The PDK used here is ASAP7 with modified .lib files: the timing, capacitance and power values were changed, while the .lef, .gds and wire RC files are unchanged. All results below are for the modified .lib, and differ from what the original PDK gives.

## src/rtl/instr_fetch_queue.sv

```systemverilog
// Fetch stage for the IF/ID boundary.
// Owns the fetch PC and issues requests to a synchronous instruction memory
// (data returns one cycle after the request). Returned {pc, instr} pairs are
// buffered in a small FIFO that decode drains through id_valid_o/id_ready_i.
// A redirect from EX flushes the FIFO, drops the response in flight and
// restarts fetch at the target.
module instr_fetch_queue #(
   parameter logic [31:0] PC_RESET = 32'h0000_0000,
   parameter int          DEPTH    = 2,
   localparam int         CNT_W    = $clog2(DEPTH) + 1
) (
   input  logic             clk_i,
   input  logic             rst_i,
   output logic             imem_req_o,
   output logic [31:0]      imem_addr_o,
   input  logic [31:0]      imem_data_i,
   input  logic             redirect_i,
   input  logic [31:0]      redirect_pc_i,
   output logic             id_valid_o,
   output logic [31:0]      id_instr_o,
   output logic [31:0]      id_pc_o,
   input  logic             id_ready_i,
   output logic [CNT_W-1:0] count_o
);

   localparam int               PTR_W   = (DEPTH > 1) ? $clog2(DEPTH) : 1;
   localparam logic [CNT_W:0]   DEPTH_W = (CNT_W + 1)'(DEPTH);

   // Pointer advance; DEPTH is a power of two so the natural wrap is correct.
   function automatic logic [PTR_W-1:0] ptr_inc(input logic [PTR_W-1:0] ptr);
      return ptr + {{(PTR_W-1){1'b0}}, 1'b1};
   endfunction

   logic [31:0]      fetch_pc_r;
   logic             inflight_r;
   logic [31:0]      inflight_pc_r;
   logic [CNT_W-1:0] count_r;
   logic [PTR_W-1:0] rd_ptr_r;
   logic [PTR_W-1:0] wr_ptr_r;
   logic [31:0]      pc_mem_r    [DEPTH];
   logic [31:0]      instr_mem_r [DEPTH];

   logic             valid_s;
   logic             pop_s;
   logic             push_s;
   logic             issue_s;
   logic [CNT_W:0]   credit_s;
   logic [31:0]      redirect_tgt_s;

   assign valid_s        = (count_r != {CNT_W{1'b0}});
   assign pop_s          = valid_s & id_ready_i & ~redirect_i;
   // A response arriving in a redirect cycle belongs to the wrong path.
   assign push_s         = inflight_r & ~redirect_i;
   assign redirect_tgt_s = redirect_pc_i & 32'hFFFF_FFFC;

   // Credit: a new request is allowed only if its response is guaranteed a slot,
   // counting the entry being popped this cycle (keeps one instr/cycle at DEPTH=2).
   always_comb begin
      credit_s = {1'b0, count_r}
               + {{CNT_W{1'b0}}, inflight_r}
               - {{CNT_W{1'b0}}, pop_s};
      if (credit_s < DEPTH_W) begin
         issue_s = ~rst_i & ~redirect_i;
      end else begin
         issue_s = 1'b0;
      end
   end

   // Fetch PC and the single outstanding memory request.
   always_ff @(posedge clk_i or posedge rst_i) begin
      if (rst_i) begin
         fetch_pc_r    <= PC_RESET;
         inflight_r    <= 1'b0;
         inflight_pc_r <= 32'h0000_0000;
      end else if (redirect_i) begin
         fetch_pc_r    <= redirect_tgt_s;
         inflight_r    <= 1'b0;
         inflight_pc_r <= inflight_pc_r;
      end else if (issue_s) begin
         fetch_pc_r    <= fetch_pc_r + 32'd4;
         inflight_r    <= 1'b1;
         inflight_pc_r <= fetch_pc_r;
      end else begin
         fetch_pc_r    <= fetch_pc_r;
         inflight_r    <= 1'b0;
         inflight_pc_r <= inflight_pc_r;
      end
   end

   // FIFO occupancy and pointers; redirect empties the queue.
   always_ff @(posedge clk_i or posedge rst_i) begin
      if (rst_i) begin
         count_r  <= {CNT_W{1'b0}};
         rd_ptr_r <= {PTR_W{1'b0}};
         wr_ptr_r <= {PTR_W{1'b0}};
      end else if (redirect_i) begin
         count_r  <= {CNT_W{1'b0}};
         rd_ptr_r <= {PTR_W{1'b0}};
         wr_ptr_r <= {PTR_W{1'b0}};
      end else begin
         case ({push_s, pop_s})
            2'b10:   count_r <= count_r + {{(CNT_W-1){1'b0}}, 1'b1};
            2'b01:   count_r <= count_r - {{(CNT_W-1){1'b0}}, 1'b1};
            default: count_r <= count_r;
         endcase
         rd_ptr_r <= pop_s  ? ptr_inc(rd_ptr_r) : rd_ptr_r;
         wr_ptr_r <= push_s ? ptr_inc(wr_ptr_r) : wr_ptr_r;
      end
   end

   // FIFO storage: write the returned {pc, instr} pair at the tail.
   always_ff @(posedge clk_i or posedge rst_i) begin
      if (rst_i) begin
         for (int i = 0; i < DEPTH; i++) begin
            pc_mem_r[i]    <= 32'h0000_0000;
            instr_mem_r[i] <= 32'h0000_0000;
         end
      end else if (push_s) begin
         pc_mem_r[wr_ptr_r]    <= inflight_pc_r;
         instr_mem_r[wr_ptr_r] <= imem_data_i;
      end else begin
         for (int i = 0; i < DEPTH; i++) begin
            pc_mem_r[i]    <= pc_mem_r[i];
            instr_mem_r[i] <= instr_mem_r[i];
         end
      end
   end

   // Head entry presented to decode, forced to zero while the queue is empty.
   always_comb begin
      if (valid_s) begin
         id_pc_o    = pc_mem_r[rd_ptr_r];
         id_instr_o = instr_mem_r[rd_ptr_r];
      end else begin
         id_pc_o    = 32'h0000_0000;
         id_instr_o = 32'h0000_0000;
      end
   end

   assign imem_req_o  = issue_s;
   assign imem_addr_o = fetch_pc_r;
   assign id_valid_o  = valid_s;
   assign count_o     = count_r;

endmodule
```

## config.mk

```make
export PLATFORM = asap7
export DESIGN_NAME = instr_fetch_queue
export DESIGN_NICKNAME = d
export VERILOG_FILES = /design/src/rtl/instr_fetch_queue.sv
export SDC_FILE = /design/constraint.sdc
export NUM_CORES = 1
export LEC_CHECK = 0
export BC_NLDM_LIB_FILES = /design/modified/asap7sc7p5t_AO_RVT_FF_nldm_211120.lib /design/modified/asap7sc7p5t_INVBUF_RVT_FF_nldm_220122.lib /design/modified/asap7sc7p5t_OA_RVT_FF_nldm_211120.lib /design/modified/asap7sc7p5t_SIMPLE_RVT_FF_nldm_211120.lib /design/modified/asap7sc7p5t_SEQ_RVT_FF_nldm_220123.lib
export BUFFER_PORTS_ARGS = -buffer_cell BUFx2_ASAP7_75t_R
export CAP_MARGIN = 30
export CORE_MARGIN = 1.5
export CORE_UTILIZATION = 34
export CORNER = BC
export DETAILED_ROUTE_END_ITERATION = 12
export GPL_TIMING_DRIVEN = 0
export PLACE_DENSITY_LB_ADDON = 0.12
export SYNTH_ARGS = -nofsm -noshare
export SYNTH_HDL_FRONTEND = slang
export SYNTH_SLANG_ARGS = --single-unit
```

## constraint.sdc

```tcl
# times in ps, capacitances in fF
create_clock -name clk_i -period 1830 [get_ports clk_i]
set_clock_uncertainty 15 [all_clocks]
set_input_delay 183 -clock clk_i [delete_from_list [all_inputs] [get_ports clk_i]]
set_output_delay 183 -clock clk_i [all_outputs]
set_load 1 [all_outputs]
```

## asap7_excerpts/config.mk

```make
# From asap7/config.mk (excerpt)
# The design's config.mk overrides what is set with ?=.
export DONT_USE_CELLS          = *x1p*_ASAP7* *xp*_ASAP7*
export DONT_USE_CELLS          += SDF* ICG*
export MIN_ROUTING_LAYER       ?= M2
export MIN_CLK_ROUTING_LAYER   ?= M4
export MAX_ROUTING_LAYER       ?= M7
```

## asap7_excerpts/tech.lef

```lef
# From asap7/lef/asap7_tech_1x_201209.lef (excerpt)
LAYER M2
  TYPE ROUTING ;
  DIRECTION HORIZONTAL ;
  WIDTH 0.018 ;
  PITCH 0.045 0.036 ;
END M2
LAYER M3
  TYPE ROUTING ;
  DIRECTION VERTICAL ;
  PITCH 0.036 ;
  WIDTH 0.018 ;
END M3
LAYER M4
  TYPE ROUTING ;
  DIRECTION HORIZONTAL ;
  PITCH 0.048 ;
  WIDTH 0.024 ;
END M4
LAYER M5
  TYPE ROUTING ;
  DIRECTION VERTICAL ;
  PITCH 0.048 ;
  WIDTH 0.024 ;
END M5
LAYER M6
  TYPE ROUTING ;
  DIRECTION HORIZONTAL ;
  PITCH 0.064 ;
  WIDTH 0.032 ;
END M6
LAYER M7
  TYPE ROUTING ;
  DIRECTION VERTICAL ;
  PITCH 0.064 ;
  WIDTH 0.032 ;
  TYPE ROUTING ;
  DIRECTION VERTICAL ;
END M7
# From asap7/lef/asap7sc7p5t_28_R_1x_220121a.lef (excerpt)
SITE asap7sc7p5t
  CLASS CORE ;
  SIZE 0.054 BY 0.270 ;
END asap7sc7p5t
```

## asap7_excerpts/setRC.tcl

```tcl
# From asap7/setRC.tcl (excerpt)
# Resistance in kohm and capacitance in fF, per um of wire. Final timing uses extracted values instead.
set_layer_rc -layer M2 -resistance 4.62311E-02 -capacitance 1.84542E-01
set_layer_rc -layer M3 -resistance 3.63251E-02 -capacitance 1.53955E-01
set_layer_rc -layer M4 -resistance 2.03083E-02 -capacitance 1.89434E-01
set_layer_rc -layer M5 -resistance 1.93005E-02 -capacitance 1.71593E-01
set_layer_rc -layer M6 -resistance 1.18619E-02 -capacitance 1.76146E-01
set_layer_rc -layer M7 -resistance 1.25311E-02 -capacitance 1.47030E-01
set_wire_rc -signal -resistance 3.23151E-02 -capacitance 1.73323E-01
set_wire_rc -clock -resistance 5.13971E-02 -capacitance 1.44549E-01
```

## asap7_excerpts/modified/cells.lib

```liberty
/* Modified .lib (not the original ASAP7 values) */
/* Excerpt of the modified library that the flow read. Cells: for some kinds of gate, the type with
   the most total area after synthesis of the first run. It also covers part of the worst setup path
   after layout of the first run. Some of that path's arcs have their delay table, with only the
   index points near the path's slews and loads. Further tables are examples, with their first few
   index points only. All files have the units and conditions of the first. Everything else is left
   out. */
/* /design/modified/asap7sc7p5t_AO_RVT_FF_nldm_211120.lib (modified) */
library (asap7sc7p5t_AO_RVT_FF_nldm_211120) {
  delay_model : table_lookup;
  capacitive_load_unit (1,ff);
  leakage_power_unit : "1pW";
  time_unit : "1ps";
  voltage_unit : "1V";
  nom_voltage : 0.77;
  lu_table_template (delay_template_7x7_x1) {
    variable_1 : input_net_transition;
    variable_2 : total_output_net_capacitance;
  }
  cell (AO21x1_ASAP7_75t_R) {
    area : 0.08748;
    pin (Y) {
      direction : output;
      function : "(A1 * A2) + (B)";
      timing () {
        related_pin : "A2";
        timing_sense : positive_unate;
        timing_type : combinational;
        cell_rise (delay_template_7x7_x1) {
          index_1 ("20, 40, 80");
          index_2 ("0.72, 1.44, 2.88");
          values ( \
            "20.8857, 23.9286, 29.2992", \
            "24.4219, 27.4474, 32.898", \
            "29.2023, 32.2836, 37.6892" \
          );
        }
      }
    }
    pin (A1) {
      direction : input;
      capacitance : 0.861811;
    }
    pin (A2) {
      direction : input;
      capacitance : 0.8815;
    }
    pin (B) {
      direction : input;
      capacitance : 0.881904;
    }
  }
  cell (AOI21x1_ASAP7_75t_R) {
    area : 0.11664;
    leakage_power () {
      value : 152.698;
    }
    pin (Y) {
      direction : output;
      function : "(!A1 * !B) + (!A2 * !B)";
      timing () {
        related_pin : "A2";
        timing_sense : negative_unate;
        timing_type : combinational;
        cell_fall (delay_template_7x7_x1) {
          index_1 ("10, 20");
          index_2 ("1.44, 2.88, 5.76, 11.52");
          values ( \
            "11.1514, 15.0032, 22.5692, 37.6076", \
            "13.1614, 17.4333, 25.24, 40.2955" \
          );
        }
      }
    }
    pin (A1) {
      direction : input;
      capacitance : 1.72331;
    }
    pin (A2) {
      direction : input;
      capacitance : 1.51478;
    }
    pin (B) {
      direction : input;
      capacitance : 1.72585;
    }
  }
}
/* /design/modified/asap7sc7p5t_INVBUF_RVT_FF_nldm_220122.lib (modified) */
library (asap7sc7p5t_INVBUF_RVT_FF_nldm_211120) {
  lu_table_template (delay_template_7x7_x1) {
    variable_1 : input_net_transition;
    variable_2 : total_output_net_capacitance;
  }
  cell (BUFx2_ASAP7_75t_R) {
    area : 0.0729;
    leakage_power () {
      value : 110.463;
    }
    pin (Y) {
      direction : output;
      function : "A";
      timing () {
        related_pin : "A";
        timing_sense : positive_unate;
        timing_type : combinational;
        cell_rise (delay_template_7x7_x1) {
          index_1 ("5, 10, 20, 40, 80");
          index_2 ("1.44, 2.88, 5.76, 11.52, 23.04");
          values ( \
            "20.6611, 24.3847, 30.9875, 43.4811, 68.0415", \
            "23.1438, 26.8579, 33.4647, 45.956, 70.5096", \
            "27.5434, 31.2343, 37.8244, 50.3139, 74.885", \
            "33.5165, 37.3262, 43.938, 56.5467, 81.1285", \
            "41.2223, 45.2434, 52.0098, 64.5251, 89.2565" \
          );
        }
      }
    }
    pin (A) {
      direction : input;
      capacitance : 0.83094;
    }
  }
  cell (INVx1_ASAP7_75t_R) {
    area : 0.04374;
    leakage_power () {
      value : 74.6911;
    }
    pin (Y) {
      direction : output;
      function : "!A";
    }
    pin (A) {
      direction : input;
      capacitance : 0.765762;
    }
  }
  cell (INVx2_ASAP7_75t_R) {
    area : 0.05832;
    pin (Y) {
      direction : output;
      function : "!A";
      timing () {
        related_pin : "A";
        timing_sense : negative_unate;
        timing_type : combinational;
        cell_rise (delay_template_7x7_x1) {
          index_1 ("20, 40, 80");
          index_2 ("1.44, 2.88, 5.76");
          values ( \
            "12.0581, 16.4438, 23.1248", \
            "16.0279, 21.8286, 30.8937", \
            "21.524, 29.4397, 41.5123" \
          );
        }
      }
    }
    pin (A) {
      direction : input;
      capacitance : 1.4789;
    }
  }
}
/* /design/modified/asap7sc7p5t_OA_RVT_FF_nldm_211120.lib (modified) */
library (asap7sc7p5t_OA_RVT_FF_nldm_211120) {
  lu_table_template (delay_template_7x7_x1) {
    variable_1 : input_net_transition;
    variable_2 : total_output_net_capacitance;
  }
  power_lut_template (power_template_7x7_x1) {
    variable_1 : input_transition_time;
    variable_2 : total_output_net_capacitance;
  }
  cell (OA21x2_ASAP7_75t_R) {
    area : 0.10206;
    leakage_power () {
      value : 282.959;
    }
    pin (Y) {
      direction : output;
      function : "(A1 * B) + (A2 * B)";
      timing () {
        related_pin : "A1";
        timing_sense : positive_unate;
        timing_type : combinational;
        cell_rise (delay_template_7x7_x1) {
          index_1 ("5, 10, 20");
          index_2 ("1.44, 2.88, 5.76");
          values ( \
            "14.5177, 16.8666, 20.8902", \
            "15.8742, 18.2237, 22.2441", \
            "18.4751, 20.8004, 24.8126" \
          );
        }
      }
      internal_power () {
        related_pin : "B";
        when : "(!A1 * A2)";
        rise_power (power_template_7x7_x1) {
          index_1 ("5, 10, 20");
          index_2 ("1.44, 2.88");
          values ( \
            "0.247632, 0.259092", \
            "0.240903, 0.251602", \
            "0.235479, 0.243135" \
          );
        }
      }
    }
    pin (A1) {
      direction : input;
      capacitance : 0.859516;
    }
    pin (A2) {
      direction : input;
      capacitance : 0.901401;
    }
    pin (B) {
      direction : input;
      capacitance : 0.884486;
    }
  }
}
/* /design/modified/asap7sc7p5t_SIMPLE_RVT_FF_nldm_211120.lib (modified) */
library (asap7sc7p5t_SIMPLE_RVT_FF_nldm_250407) {
  lu_table_template (delay_template_7x7) {
    variable_1 : input_net_transition;
    variable_2 : total_output_net_capacitance;
  }
  power_lut_template (power_template_7x7) {
    variable_1 : input_transition_time;
    variable_2 : total_output_net_capacitance;
  }
  cell (AND2x2_ASAP7_75t_R) {
    area : 0.08748;
    cell_leakage_power : 203.799;
    leakage_power () {
      value : 203.799;
    }
    pin (Y) {
      direction : output;
      function : "(A * B)";
      timing () {
        related_pin : "A";
        timing_sense : positive_unate;
        timing_type : combinational;
        cell_rise (delay_template_7x7) {
          index_1 ("5, 10, 20");
          index_2 ("1.44, 2.88");
          values ( \
            "16.2724, 19.0587", \
            "17.3585, 20.1422", \
            "19.2969, 22.0953" \
          );
        }
      }
    }
    pin (A) {
      direction : input;
      capacitance : 0.599459;
    }
    pin (B) {
      direction : input;
      capacitance : 0.611632;
    }
  }
  cell (NAND2x1_ASAP7_75t_R) {
    area : 0.08748;
    cell_leakage_power : 95.6599;
    leakage_power () {
      value : 95.6599;
    }
    pin (Y) {
      direction : output;
      function : "(!A) + (!B)";
      timing () {
        related_pin : "A";
        timing_sense : negative_unate;
        timing_type : combinational;
        cell_rise (delay_template_7x7) {
          index_1 ("5, 10, 20");
          index_2 ("0.72, 1.44, 2.88");
          values ( \
            "8.99573, 11.3184, 15.8332", \
            "10.897, 13.2335, 17.7791", \
            "14.2614, 17.0414, 21.7662" \
          );
        }
      }
      internal_power () {
        related_pin : "B";
        rise_power (power_template_7x7) {
          index_1 ("5, 10, 20");
          index_2 ("0.72, 1.44");
          values ( \
            "0.31338, 0.342626", \
            "0.285821, 0.311195", \
            "0.276078, 0.291258" \
          );
        }
      }
    }
    pin (A) {
      direction : input;
      capacitance : 1.33794;
    }
    pin (B) {
      direction : input;
      capacitance : 1.33988;
    }
  }
  cell (NOR2x1_ASAP7_75t_R) {
    area : 0.08748;
    cell_leakage_power : 53.2126;
    leakage_power () {
      value : 53.2126;
    }
    pin (Y) {
      direction : output;
      function : "(!A * !B)";
      timing () {
        related_pin : "A";
        timing_sense : negative_unate;
        timing_type : combinational;
        cell_rise (delay_template_7x7) {
          index_1 ("5, 10");
          index_2 ("0.72, 1.44");
          values ( \
            "11.0517, 14.1287", \
            "13.0369, 16.2121" \
          );
        }
      }
    }
    pin (A) {
      direction : input;
      capacitance : 1.48164;
    }
    pin (B) {
      direction : input;
      capacitance : 1.5017;
    }
  }
  cell (OR2x2_ASAP7_75t_R) {
    area : 0.08748;
    cell_leakage_power : 259.522;
    leakage_power () {
      value : 259.522;
    }
    pin (Y) {
      direction : output;
      function : "(A) + (B)";
    }
    pin (A) {
      direction : input;
      capacitance : 0.602825;
    }
    pin (B) {
      direction : input;
      capacitance : 0.600644;
    }
  }
  cell (OR3x1_ASAP7_75t_R) {
    area : 0.08748;
    pin (Y) {
      direction : output;
      function : "(A) + (B) + (C)";
      timing () {
        related_pin : "C";
        timing_sense : positive_unate;
        timing_type : combinational;
        cell_fall (delay_template_7x7) {
          index_1 ("20, 40, 80, 160");
          index_2 ("0.72, 1.44, 2.88");
          values ( \
            "25.9088, 28.8718, 33.8137", \
            "28.8681, 31.9289, 37.0134", \
            "33.4878, 36.6737, 41.908", \
            "41.2423, 44.6603, 50.1513" \
          );
        }
      }
    }
    pin (A) {
      direction : input;
      capacitance : 0.68638;
    }
    pin (B) {
      direction : input;
      capacitance : 0.643846;
    }
    pin (C) {
      direction : input;
      capacitance : 0.678581;
    }
  }
  cell (TIEHIx1_ASAP7_75t_R) {
    area : 0.04374;
    cell_leakage_power : 1.20214;
    leakage_power () {
      value : 1.20214;
    }
    pin (H) {
      direction : output;
      function : "1";
    }
  }
  cell (XNOR2x2_ASAP7_75t_R) {
    area : 0.16038;
    cell_leakage_power : 356.583;
    leakage_power () {
      value : 356.583;
    }
    pin (Y) {
      direction : output;
      function : "(A * B) + (!A * !B)";
      timing () {
        related_pin : "A";
        timing_sense : non_unate;
        timing_type : combinational;
        cell_rise (delay_template_7x7) {
          index_1 ("5, 10");
          index_2 ("1.44, 2.88");
          values ( \
            "28.6147, 31.7437", \
            "30.2092, 33.3456" \
          );
        }
      }
    }
    pin (A) {
      direction : input;
      capacitance : 1.26622;
    }
    pin (B) {
      direction : input;
      capacitance : 1.18678;
    }
  }
}
/* /design/modified/asap7sc7p5t_SEQ_RVT_FF_nldm_220123.lib (modified) */
library (asap7sc7p5t_SEQ_RVT_FF_nldm_220123) {
  lu_table_template (delay_template_7x7) {
    variable_1 : input_net_transition;
    variable_2 : total_output_net_capacitance;
  }
  power_lut_template (passive_power_template_7x1) {
    variable_1 : input_transition_time;
  }
  cell (DFFASRHQNx1_ASAP7_75t_R) {
    area : 0.37908;
    leakage_power () {
      value : 295.54;
    }
    pin (QN) {
      direction : output;
      function : "IQN";
      timing () {
        related_pin : "CLK";
        timing_sense : non_unate;
        timing_type : rising_edge;
        cell_rise (delay_template_7x7) {
          index_1 ("5, 10");
          index_2 ("0.72, 1.44, 2.88");
          values ( \
            "51.352, 56.2614, 64.3645", \
            "53.458, 58.3814, 66.4884" \
          );
        }
      }
    }
    pin (CLK) {
      direction : input;
      capacitance : 0.52831;
      internal_power () {
        when : "(!D * !RESETN * !SETN * !QN)";
        rise_power (passive_power_template_7x1) {
          index_1 ("5, 10, 20");
          values ( \
            "0.44154, 0.435151, 0.428963" \
          );
        }
      }
    }
    pin (D) {
      direction : input;
      capacitance : 0.6546;
    }
    pin (RESETN) {
      direction : input;
      capacitance : 0.843054;
    }
    pin (SETN) {
      direction : input;
      capacitance : 1.22268;
    }
    ff (IQN,IQNN) {
      clear : "!SETN";
      clocked_on : "CLK";
      next_state : "!D";
      preset : "!RESETN";
    }
  }
}
```

# results with the modified .lib
# == The excerpt's cells in the synthesized netlist of the first run ==
# synth_cells_by_type
cell,n,total_area_um2
DFFASRHQNx1,189,71.646
NAND2x1,144,12.597
OA21x2,119,12.145
AOI21x1,44,5.132
BUFx2,64,4.666
INVx1,105,4.593
OR2x2,42,3.674
AND2x2,37,3.237
NOR2x1,24,2.100
AO21x1,20,1.750
XNOR2x2,6,0.962
OR3x1,9,0.787
INVx2,1,0.058
TIEHIx1,1,0.044
types not in the excerpt (17),137,16.636
total,942,140.026

# == Worst setup path after layout of the first run, arc by arc ==
# Extracted parasitics: loads include the wires, and delays are computed at the effective capacitance, not at the whole load.
# layout_launch
path_type,input to output
input_arrival_ps,183.0
# layout_arcs
cell,pins,edges,wire_delay_in_ps,input_transition_ps,load_fF,cell_delay_ps
BUFx2,A -> Y,rise -> rise,0.3,1.0,7.35,31.9
AO21x1,A2 -> Y,rise -> rise,1.0,41.5,1.59,28.1
AOI21x1,A2 -> Y,rise -> fall,0.1,17.8,5.50,23.1
OR3x1,C -> Y,fall -> fall,2.2,58.2,1.11,32.6
BUFx3,A -> Y,fall -> fall,0.1,13.1,9.70,35.1
INVx2,A -> Y,fall -> rise,0.5,33.2,2.73,19.4
BUFx2,A -> Y,rise -> rise,0.2,23.6,12.36,52.2
BUFx2,A -> Y,rise -> rise,2.6,67.4,1.22,38.1
# layout_path_end
arrival_time_ps,450.6
required_time_ps,1632.0
setup_slack_ps,1181.4

# results with the modified .lib
==> impl_metrics.env, run 1 <==
export IMPL_cts_made_buffers=17
export IMPL_wl_per_cell_um=2.49
export IMPL_fin_hold_ws_ps=44.8
export IMPL_yosysUniqueCellTypes=31
export IMPL_place_congestion=0.536
export IMPL_worstPathMaxFanout=11
export IMPL_dr_wl_m4_um=309
export IMPL_die_area_um2=543
export IMPL_cts_root_buffer="BUFx4"
export IMPL_rsz0062_at_grt="false"
export IMPL_initial_core_util_pct=34.6
export IMPL_status="complete, no violations"
export IMPL_clock_sinks=189
export IMPL_dr_pass1_iters=4
export IMPL_utilization_pct=42.3
export IMPL_crit_type="input port to output port"
export IMPL_synth_seq_area_share_pct=51.2
export IMPL_min_period_ps=649
export IMPL_io_pins=168
export IMPL_crit_start="id_ready_i"
export IMPL_area_delta_synth_final_pct=22.3
export IMPL_drv_slew=0
export IMPL_synth_seq_cells=189
export IMPL_hold_buffers=0
export IMPL_end_kind="output port"
export IMPL_track_usage_pct=8.28
export IMPL_post_synth_instance_area_um2=140
export IMPL_switchingPower_mw=0.162
export IMPL_final_common_cell="BUFx2"
export IMPL_worstPathArrival_ps=451
export IMPL_max_cap_viol_count=0
export IMPL_fin_cells=1480
export IMPL_required_ps=1632
export IMPL_worstMarginPinSlew_ps=131
export IMPL_avgSynthCellArea_um2=0.149
export IMPL_grt_max_degree=36
export IMPL_leakage_nw=149
export IMPL_core_um2=405
export IMPL_cts_setup_buffers=0
export IMPL_cts_tree="built"
export IMPL_cts_path_max_buffers=2
export IMPL_critPathMaxStageDelay_ps=52
export IMPL_swShare_pct=27.7
export IMPL_filler_cell_count=2198
export IMPL_vias=10200
export IMPL_die_h_um=23.3
export IMPL_dr_wl_m3_um=1740
export IMPL_setup_slack_ps=1181
export IMPL_drc=0
export IMPL_internal_power_mw=0.421
export IMPL_powerDensity_mw_per_mm2=3400
export IMPL_final_nets=1387
export IMPL_wl_m2_um=1530
export IMPL_crit_slowest_cell="BUFx2"
export IMPL_holdCritStartpoint="pc_mem_r[54]"
export IMPL_cp_start_kind="input port"
export IMPL_clkLatencyLatePin_ps=126
export IMPL_dp_hpwl_um=2720
export IMPL_overflow=0
export IMPL_drt_iter0_drc=262
export IMPL_via_per_inst=6.91
export IMPL_slew_headroom_pct=59.0
export IMPL_final_antenna_net_count=0
export IMPL_drive_gt1_share_pct=41.2
export IMPL_post_route_period_util_pct=35.4
export IMPL_rr_startpoint="count_o[0]"
export IMPL_min_path_type="flop to flop"
export IMPL_dpl_worst_slack_ps=1182
export IMPL_final_hold_viol_count=0
export IMPL_grt_pass1_vias=9191
export IMPL_fmax_mhz=1540
export IMPL_setup_viol=0
export IMPL_peakVddDrop_mv=1.10
export IMPL_htreeDepth=4
export IMPL_grt_first_pass_wirelength_um=5510
export IMPL_yosysWarningCount=1
export IMPL_cts_resized=0
export IMPL_die_x_um=23.3
export IMPL_rows=74
export IMPL_synthCells=942
export IMPL_whs_path_depth=1
export IMPL_cts_clk_slew_worst_paths_ps=25
export IMPL_rr_worst_depth=7
export IMPL_portBuffers=161
export IMPL_clockPowerShare_pct=27.7
export IMPL_cpMostUsedCell="BUFx2"
export IMPL_final_cell_mix="225 x BUFx2, 189 x DFFASRHQNx1, 189 x TIEHIx1, 144 x NAND2x1, 119 x OA21x2"
export IMPL_pwr_share_comb_pct=23.5
export IMPL_rrSetupSlack_ps=1448
export IMPL_placed_cells_incl_taps=1448
export IMPL_tns_ps=0
export IMPL_pwr_share_seq_pct=48.9
export IMPL_path_cells="BUFx2 > AO21x1 > AOI21x1 > OR3x1 > BUFx3 > INVx2 > BUFx2 > BUFx2"
export IMPL_routed_wirelength_um=3690
export IMPL_diodes=0
[cell type report]
class,count,area [µm²],share of cell area (%)
clock buffer,23,4.27,2.49
timing repair buffer,167,13.5,7.91
buffer,69,5.19,3.03
sequential,189,71.6,41.8
inverter,106,4.68,2.73
tie,193,8.44,4.93
clock inverter,9,0.773,0.451
multi-input combinational,576,58.5,34.1
tap,148,4.32,2.52
[routing by layer]
metal / track usage, % / up-vias / share of wire, %
M7: 0 / - / 0
M6: 0 / 0 / 0
M5: 2.01 / 0 / 2.8
M4: 2.47 / 96 / 8.4
M3: 16.2 / 540 / 47
M2: 19.9 / 5891 / 42
M1: - / 3701 / -
[through the flow]
stage / total power, mW / instance area [µm²]
2_1_floorplan: 0.403 / 148
3_3_place_gp: 0.433 / 164
3_5_place_dp: 0.428 / 166
4_1_cts: 0.587 / 171
5_1_grt: 0.600 / 171
6_report: 0.583 / 171
[final timing paths]
path / endpoint
min reg2reg: pc_mem_r[54]
min: pc_mem_r[54]
max: imem_req_o
min in group asynchronous: imem_addr_o[2]
max reg2reg: inflight_pc_r[17]
max in group asynchronous: instr_mem_r[33]
[registers in the layout (all words and copies together) (netlist names)]
| signal | count |
|---|---|
| instr_mem_r | 64 |
| rd_ptr_r | 1 |
| imem_addr_o | 30 |
| wr_ptr_r | 1 |
| inflight_r | 1 |
| inflight_pc_r | 30 |
| count_o | 2 |
| pc_mem_r | 60 |
[synth_stat cells, drive strengths merged]
master     count  area [µm²]
AND2          37        3.24
AND3           8       0.700
AND5           1       0.117
AO21          20        1.75
AO221         12        1.75
AO222          5       0.875
AO32           9        1.05
AOI21         44        5.13
AOI211         7        1.22
BUF           69        5.19
DFFASRHQN    189        71.6
INV          106        4.65
NAND2        144        12.6
NOR2          24        2.10
NOR3           2       0.321
OA21         119        12.1
OA211         66        7.70
OR2           42        3.67
OR3           11       0.991
OR4           10        1.04
OR5            8       0.933
TIEHI          1      0.0437
TIELO          1      0.0437
XNOR2          6       0.962
XOR2           1       0.160
[critical path: cells and delay by family]
kind | cells | cell delay (ps)
AOI/OAI and AO/OA | 2 | 51
buffers and inverters | 5 | 177
and+or+nand+nor | 1 | 33
[kinds of logic (layout without fill, tap and decap cells)]
kind of cell / after synthesis / in the layout / synth area share [%]
buffers and inverters: 175 / 374 / 7.03
and+or+nand+nor: 287 / 287 / 18.4
DFF: 189 / 189 / 51.2
other: 2 / 193 / 0.0625
xor gates and xnor gates: 7 / 7 / 0.802
AOI/OAI and AO/OA: 282 / 282 / 22.6
[power by group through the flow]
stage	sequential (mW)	combinational, mW	clock (mW)
after detailed placement	0.291	0.137	0
after global placement	0.299	0.134	0
final	0.285	0.137	0.161
after floorplan	0.294	0.109	0
after CTS	0.285	0.138	0.164
after global routing	0.287	0.144	0.168
(Power assumes the default switching activity.)
==> inputs of run 2 (changes only) <==
- ABC_AREA: not set -> 1
- clock period: 1830 -> 670 ps (I/O delays scaled with it)
# results with the modified .lib
==> run 2 against run 1 <==
Effect of this change:
- setup slack got worse by 1000 ps
- hold slack got worse by 38 ps
- critical endpoint unchanged
- clock-buffer cell count unchanged
==> impl_metrics.env, run 2 <==
export IMPL_final_cell_mix="430 x BUFx2, 189 x DFFASRHQNx1, 189 x TIEHIx1, 155 x NAND2x1, 133 x INVx1"
export IMPL_synth_seq_area_share_pct=47.6
export IMPL_io_pins=168
export IMPL_overflow=0
export IMPL_cp_start_kind="flop"
export IMPL_fin_cells=1846
export IMPL_crit_type="flop to output port"
export IMPL_path_cells="NAND2x1 > AND2x2 > NAND2x1 > NAND2x1 > AND3x4 > BUFx12f > BUFx12f > BUFx2"
export IMPL_yosys_area_top_type="DFFASRHQNx1"
export IMPL_m2_usage_pct=19.8
export IMPL_rrSetupSlack_ps=272
export IMPL_die_x_um=24.0
export IMPL_initial_core_util_pct=34.4
export IMPL_synth_seq_cells=189
export IMPL_final_nets=1750
export IMPL_min_path_type="input port to flop"
export IMPL_clkLatencyLatePin_ps=126
export IMPL_dr_wl_m4_um=305
export IMPL_wl_m2_um=1660
export IMPL_synth_top_cells_by_count="189 x DFFASRHQNx1, 155 x NAND2x1, 132 x INVx1"
export IMPL_m4_usage_pct=2.56
export IMPL_htreeDepth=4
export IMPL_slew_headroom_pct=46.7
export IMPL_cts_made_buffers=17
export IMPL_hold_buffers=232
export IMPL_max_cap_viol_count=0
export IMPL_powerDensity_mw_per_mm2=13500
export IMPL_die_area_um2=578
export IMPL_yosysUniqueCellTypes=31
export IMPL_leakage_nw=161
export IMPL_drive_gt1_share_pct=42.1
export IMPL_routed_wirelength_um=4060
export IMPL_synth_top_cell_area_share_pct=47.6
export IMPL_cts_clk_slew_worst_paths_ps=23
export IMPL_cts_tree="built"
export IMPL_post_synth_instance_area_um2=150
export IMPL_min_period_ps=530
export IMPL_status="complete, no violations"
export IMPL_final_antenna_net_count=0
export IMPL_worstPathArrival_ps=448
export IMPL_cpMostUsedCell="NAND2x1"
export IMPL_final_common_cell="BUFx2"
export IMPL_cts_resized=0
export IMPL_dr_pass1_iters=3
export IMPL_drt_iter0_drc=230
export IMPL_portBuffers=160
export IMPL_post_route_period_util_pct=79.1
export IMPL_worstPathMaxFanout=11
export IMPL_setup_viol=0
export IMPL_rsz0062_at_grt="false"
export IMPL_async_flop_share_pct=100
export IMPL_area_delta_synth_final_pct=31.4
export IMPL_cts_root_buffer="BUFx4"
export IMPL_drv_slew=0
export IMPL_rows=77
export IMPL_end_kind="output port"
export IMPL_totalPowerFinal_mw=2.66
export IMPL_dp_hpwl_um=2930
export IMPL_via_per_inst=6.29
export IMPL_synthFlopType="DFFASRHQNx1"
export IMPL_wl_per_cell_um=2.20
export IMPL_top_register="instr_mem_r"
export IMPL_crit_slowest_cell="DFFASRHQNx1"
export IMPL_core_um2=437
export IMPL_yosysWarningCount=1
export IMPL_synthCells=1077
export IMPL_path_buf_inv=3
export IMPL_drc=0
export IMPL_required_ps=588
export IMPL_synthTopCellsByArea="DFFASRHQNx1 48%, NAND2x1 9.0%, AO21x1 7.5%, NOR2x1 7.0%, OA211x2 4.9%"
export IMPL_gr_usage_m3_pct=17.4
export IMPL_placed_cells_incl_taps=1585
export IMPL_dr_wl_m3_um=2010
export IMPL_track_usage_pct=8.50
export IMPL_grt_busiest_layer="M2"
export IMPL_fin_hold_ws_ps=7.11
export IMPL_worstMarginPinSlew_ps=171
export IMPL_critPathMaxStageDelay_ps=94
export IMPL_cp_top_family="simple AND/OR/NAND/NOR gates"
export IMPL_cts_path_max_buffers=2
export IMPL_grt_first_pass_wirelength_um=6180
export IMPL_die_h_um=24.0
export IMPL_fmax_mhz=1890
export IMPL_utilization_pct=45.3
export IMPL_clock_sinks=189
export IMPL_grt_pass1_vias=10800
export IMPL_vias=11600
export IMPL_cts_setup_buffers=0
export IMPL_synth_most_common_cell="DFFASRHQNx1"
export IMPL_diodes=0
export IMPL_biggestRegsByFlops="instr_mem_r x64, pc_mem_r x60"
export IMPL_avgSynthCellArea_um2=0.140
export IMPL_largest_register_ff_count=64
export IMPL_peakVddDrop_mv=3.85
export IMPL_final_hold_viol_count=0
export IMPL_grt_max_degree=64
export IMPL_place_congestion=0.541
[run 2: kinds of logic (layout without fill, tap and decap cells)]
group                  count (synthesis)  count (layout)  synth area share, %
AND/OR/NAND/NOR                      376             376                 22.7
AO/OA/AOI/OAI                        288             288                 19.5
buffers and inverters                203             627                 8.06
flip-flops                           189             189                 47.6
XOR/XNOR                              19              19                 2.04
other                                  2             193               0.0582
[run 2: per-stage QoR]
step | instance area (µm²) | setup TNS [ps] | worst slack (ps)
after floorplan | 159 | 0 | 22.7
after global placement | 175 | -7078 | -162
after detailed placement | 176 | 0 | 228
after CTS | 198 | 0 | 136
after global routing | 198 | 0 | 123
final | 198 | 0 | 140
[run 2: worst register-to-register path, delay by kind of cell (launching register included)]
kind | cells | stage delay (ps)
AND/OR/NAND/NOR | 6 | 164
flip-flops | 1 | 94
buffers and inverters | 3 | 89
AO/OA/AOI/OAI | 2 | 18
[run 2: path summary, 6_finish.rpt]
| kind | startpoint | end | cells past startpoint |
|---|---|---|---|
| worst min-delay path | redirect_i | rd_ptr_r | 5 |
| worst max register to register | count_o[0] | imem_addr_o[6] | 11 |
| min in group asynchronous | rst_i | instr_mem_r[36] | 5 |
| worst max-delay path | count_o[0] | imem_req_o | 8 |
| worst min register to register | wr_ptr_r | wr_ptr_r | 1 |
| max in group asynchronous | rst_i | imem_addr_o[28] | 6 |
[run 2: cell type report]
type,instances,area (µm²)
inverter,134,6.01
timing repair buffer,395,29.9
clock inverter,6,0.394
buffer,69,6.18
tie,193,8.44
multi-input combinational,683,66.6
clock buffer,23,4.07
fill,2431,239
sequential,189,71.6
tap,154,4.49
[run 2: metal layers]
| metal | part of all wire [%] | vias to the layer above |
|---|---|---|
| M7 | 0 | - |
| M3 | 49 | 489 |
| M6 | 0 | 0 |
| M4 | 7.5 | 91 |
| M5 | 2.1 | 0 |
| M1 | - | 4428 |
| M2 | 41 | 6610 |
[run 2: power by group]
part           leakage (nW)  total (mW)  switching, mW  internal, mW
combinational           121        1.18          0.526         0.658
clock                  5.34       0.410          0.170         0.240
sequential             33.9        1.07          0.184         0.886
==> inputs of run 3 (changes only) <==
- clock period: 670 -> 450 ps (I/O delays scaled with it)
# results with the modified .lib
==> run 3 against run 2 <==
Effect of this change:
- critical path depth decreased by 2
- combinational power rose by 56%
- cell count increased by 4.2%
- utilization rose by 1.6 points
- hold slack better by 0.35 ps
- sequential cell count is the same
- sequential share of layout area shrank 1.2 points
- setup slack lost 130 ps
- sequential power grew 49%
- clock-buffer cell count up 2
- critical path type unchanged
- highest routed layer unchanged
==> impl_metrics.env, run 3 (synthesis results as in run 2) <==
export IMPL_min_path_type="input port to flop"
export IMPL_dp_hpwl_um=2920
export IMPL_drt_iter0_drc=213
export IMPL_htreeDepth=4
export IMPL_placed_cell_area_um2=176
export IMPL_worstPathMaxFanout=20
export IMPL_rr_startpoint="count_o[1]"
export IMPL_core_um2=437
export IMPL_routed_wirelength_um=4160
export IMPL_worst_hold_path_endpoint="imem_addr_o[2]"
export IMPL_top_register="instr_mem_r"
export IMPL_grt_pass1_vias=11100
export IMPL_final_hold_viol_count=0
export IMPL_cts_path_max_buffers=2
export IMPL_overflow=0
export IMPL_fin_cells=1924
export IMPL_rr_worst_depth=12
export IMPL_rrSetupSlack_ps=59
export IMPL_final_common_cell="BUFx2"
export IMPL_whs_path_depth=7
export IMPL_critPathMaxStageDelay_ps=90
export IMPL_placed_cells_incl_taps=1585
export IMPL_cts_tree="built"
export IMPL_drv_slew=0
export IMPL_worstPathArrival_ps=381
export IMPL_vias=12000
export IMPL_rows=77
export IMPL_cts_clk_slew_worst_paths_ps=25
export IMPL_path_cells="NAND2x2 > INVx2 > NAND2x2 > NAND2x2 > AND3x4 > BUFx6f"
export IMPL_drive_gt1_share_pct=44.8
export IMPL_holdCritStartpoint="redirect_pc_i[2]"
export IMPL_crit_type="flop to output port"
export IMPL_wl_m2_um=1690
export IMPL_dr_pass1_iters=3
export IMPL_area_delta_synth_final_pct=36.0
export IMPL_worstMarginPinSlew_ps=136
export IMPL_slew_headroom_pct=57.4
export IMPL_final_nets=1825
export IMPL_reg2reg_to="imem_addr_o[6]"
export IMPL_stdcell_area_um2=205
export IMPL_max_cap_viol_count=0
export IMPL_min_period_ps=441
export IMPL_crit_slowest_cell="DFFASRHQNx1"
export IMPL_portBuffers=160
export IMPL_dr_wl_m4_um=273
export IMPL_final_cell_mix="483 x BUFx2, 189 x DFFASRHQNx1, 189 x TIEHIx1, 154 x NAND2x1, 131 x INVx1"
export IMPL_cts_root_buffer="BUFx4"
export IMPL_clkLatencyLatePin_ps=127
export IMPL_die_x_um=24.0
export IMPL_status="complete, no violations"
export IMPL_setup_viol=0
export IMPL_cpMostUsedCell="NAND2x2"
export IMPL_track_usage_pct=8.66
export IMPL_grt_first_pass_wirelength_um=6330
export IMPL_die_area_um2=578
export IMPL_cts_made_buffers=17
export IMPL_powerDensity_mw_per_mm2=20100
export IMPL_diodes=0
export IMPL_largest_register_ff_count=64
export IMPL_wl_per_cell_um=2.16
export IMPL_fmax_mhz=2270
export IMPL_end_kind="output port"
export IMPL_fin_hold_ws_ps=7.46
export IMPL_tns_ps=0
export IMPL_grt_max_degree=73
export IMPL_clock_sinks=189
export IMPL_post_route_period_util_pct=98.0
export IMPL_final_antenna_net_count=0
export IMPL_peakVddDrop_mv=8.05
export IMPL_dr_wl_m3_um=2090
export IMPL_io_pins=168
export IMPL_rsz0062_at_grt="true"
export IMPL_via_per_inst=6.23
export IMPL_initial_core_util_pct=34.4
export IMPL_biggestRegsByFlops="instr_mem_r x64, pc_mem_r x60"
export IMPL_leakage_nw=168
export IMPL_drc=0
export IMPL_required_ps=390
export IMPL_place_congestion=0.541
export IMPL_cp_start_kind="flop"
export IMPL_die_h_um=24.0
run 3: repair_timing:
item                       in CTS  in global routing
setup endpoints to repair      62                 46
setup buffers                   7                  0
hold endpoints to repair      214                  0
cloned                          2                  0
pin swaps                       2                  1
hold buffers                  301                  0
run 3: cell type report:
| type | instances | area (µm²) |
|---|---|---|
| clock inverter | 7 | 0.612 |
| sequential | 189 | 71.6 |
| tap | 154 | 4.49 |
| tie | 193 | 8.44 |
| buffer | 67 | 6.09 |
| multi-input combinational | 683 | 66.6 |
| inverter | 134 | 6.08 |
| timing repair buffer | 472 | 35.9 |
| fill | 2456 | 232 |
| clock buffer | 25 | 4.71 |
run 3: per-layer routing:
| metal | share of wire (%) | track usage (%) | vias up |
|---|---|---|---|
| M1 | - | - | 4581 |
| M2 | 41 | 20.0 | 6748 |
| M7 | 0 | 0 | - |
| M4 | 6.6 | 1.93 | 103 |
| M3 | 50 | 18.1 | 547 |
| M6 | 0 | 0 | 0 |
| M5 | 2.7 | 2.05 | 0 |
run 3: critical path, delay by kind of cell, from the launching register on:
kind / cells / cell delay (ps)
DFF: 1 / 90
and+or+nand+nor: 4 / 108
buffers and inverters: 2 / 51
run 3: power by group:
part / internal, mW / leakage (nW) / total (mW) / switching, mW
Sequential: 1.32 / 33.9 / 1.59 / 0.269
Combinational: 1.03 / 127 / 1.84 / 0.807
Clock: 0.414 / 6.65 / 0.690 / 0.276
Total: 2.77 / 168 / 4.12 / 1.35
run 3: worst max-delay path by stage:
stage	start	endpoint	slack, ps	cells after the start
3_5_place_dp	rst_i	imem_req_o	-86	10
3_3_place_gp	rst_i	imem_req_o	-117	7
2_1_floorplan	rst_i	imem_addr_o[19]	20	7
5_1_grt	inflight_r	imem_req_o	-5	6
4_1_cts	count_o[0]	id_pc_o[20]	-2	5
6_report	inflight_r	imem_req_o	9	6
run 3: through the flow:
stage | setup WS, ps | power [mW] | util, %
3_5_place_dp | -86.0 | 3.27 | 40.4
3_3_place_gp | -117 | 3.26 | 40.1
6_report | 8.95 | 4.12 | 46.9
2_1_floorplan | 19.5 | 2.84 | -
4_1_cts | -2.02 | 4.14 | 46.8
5_1_grt | -4.76 | 4.25 | 46.9
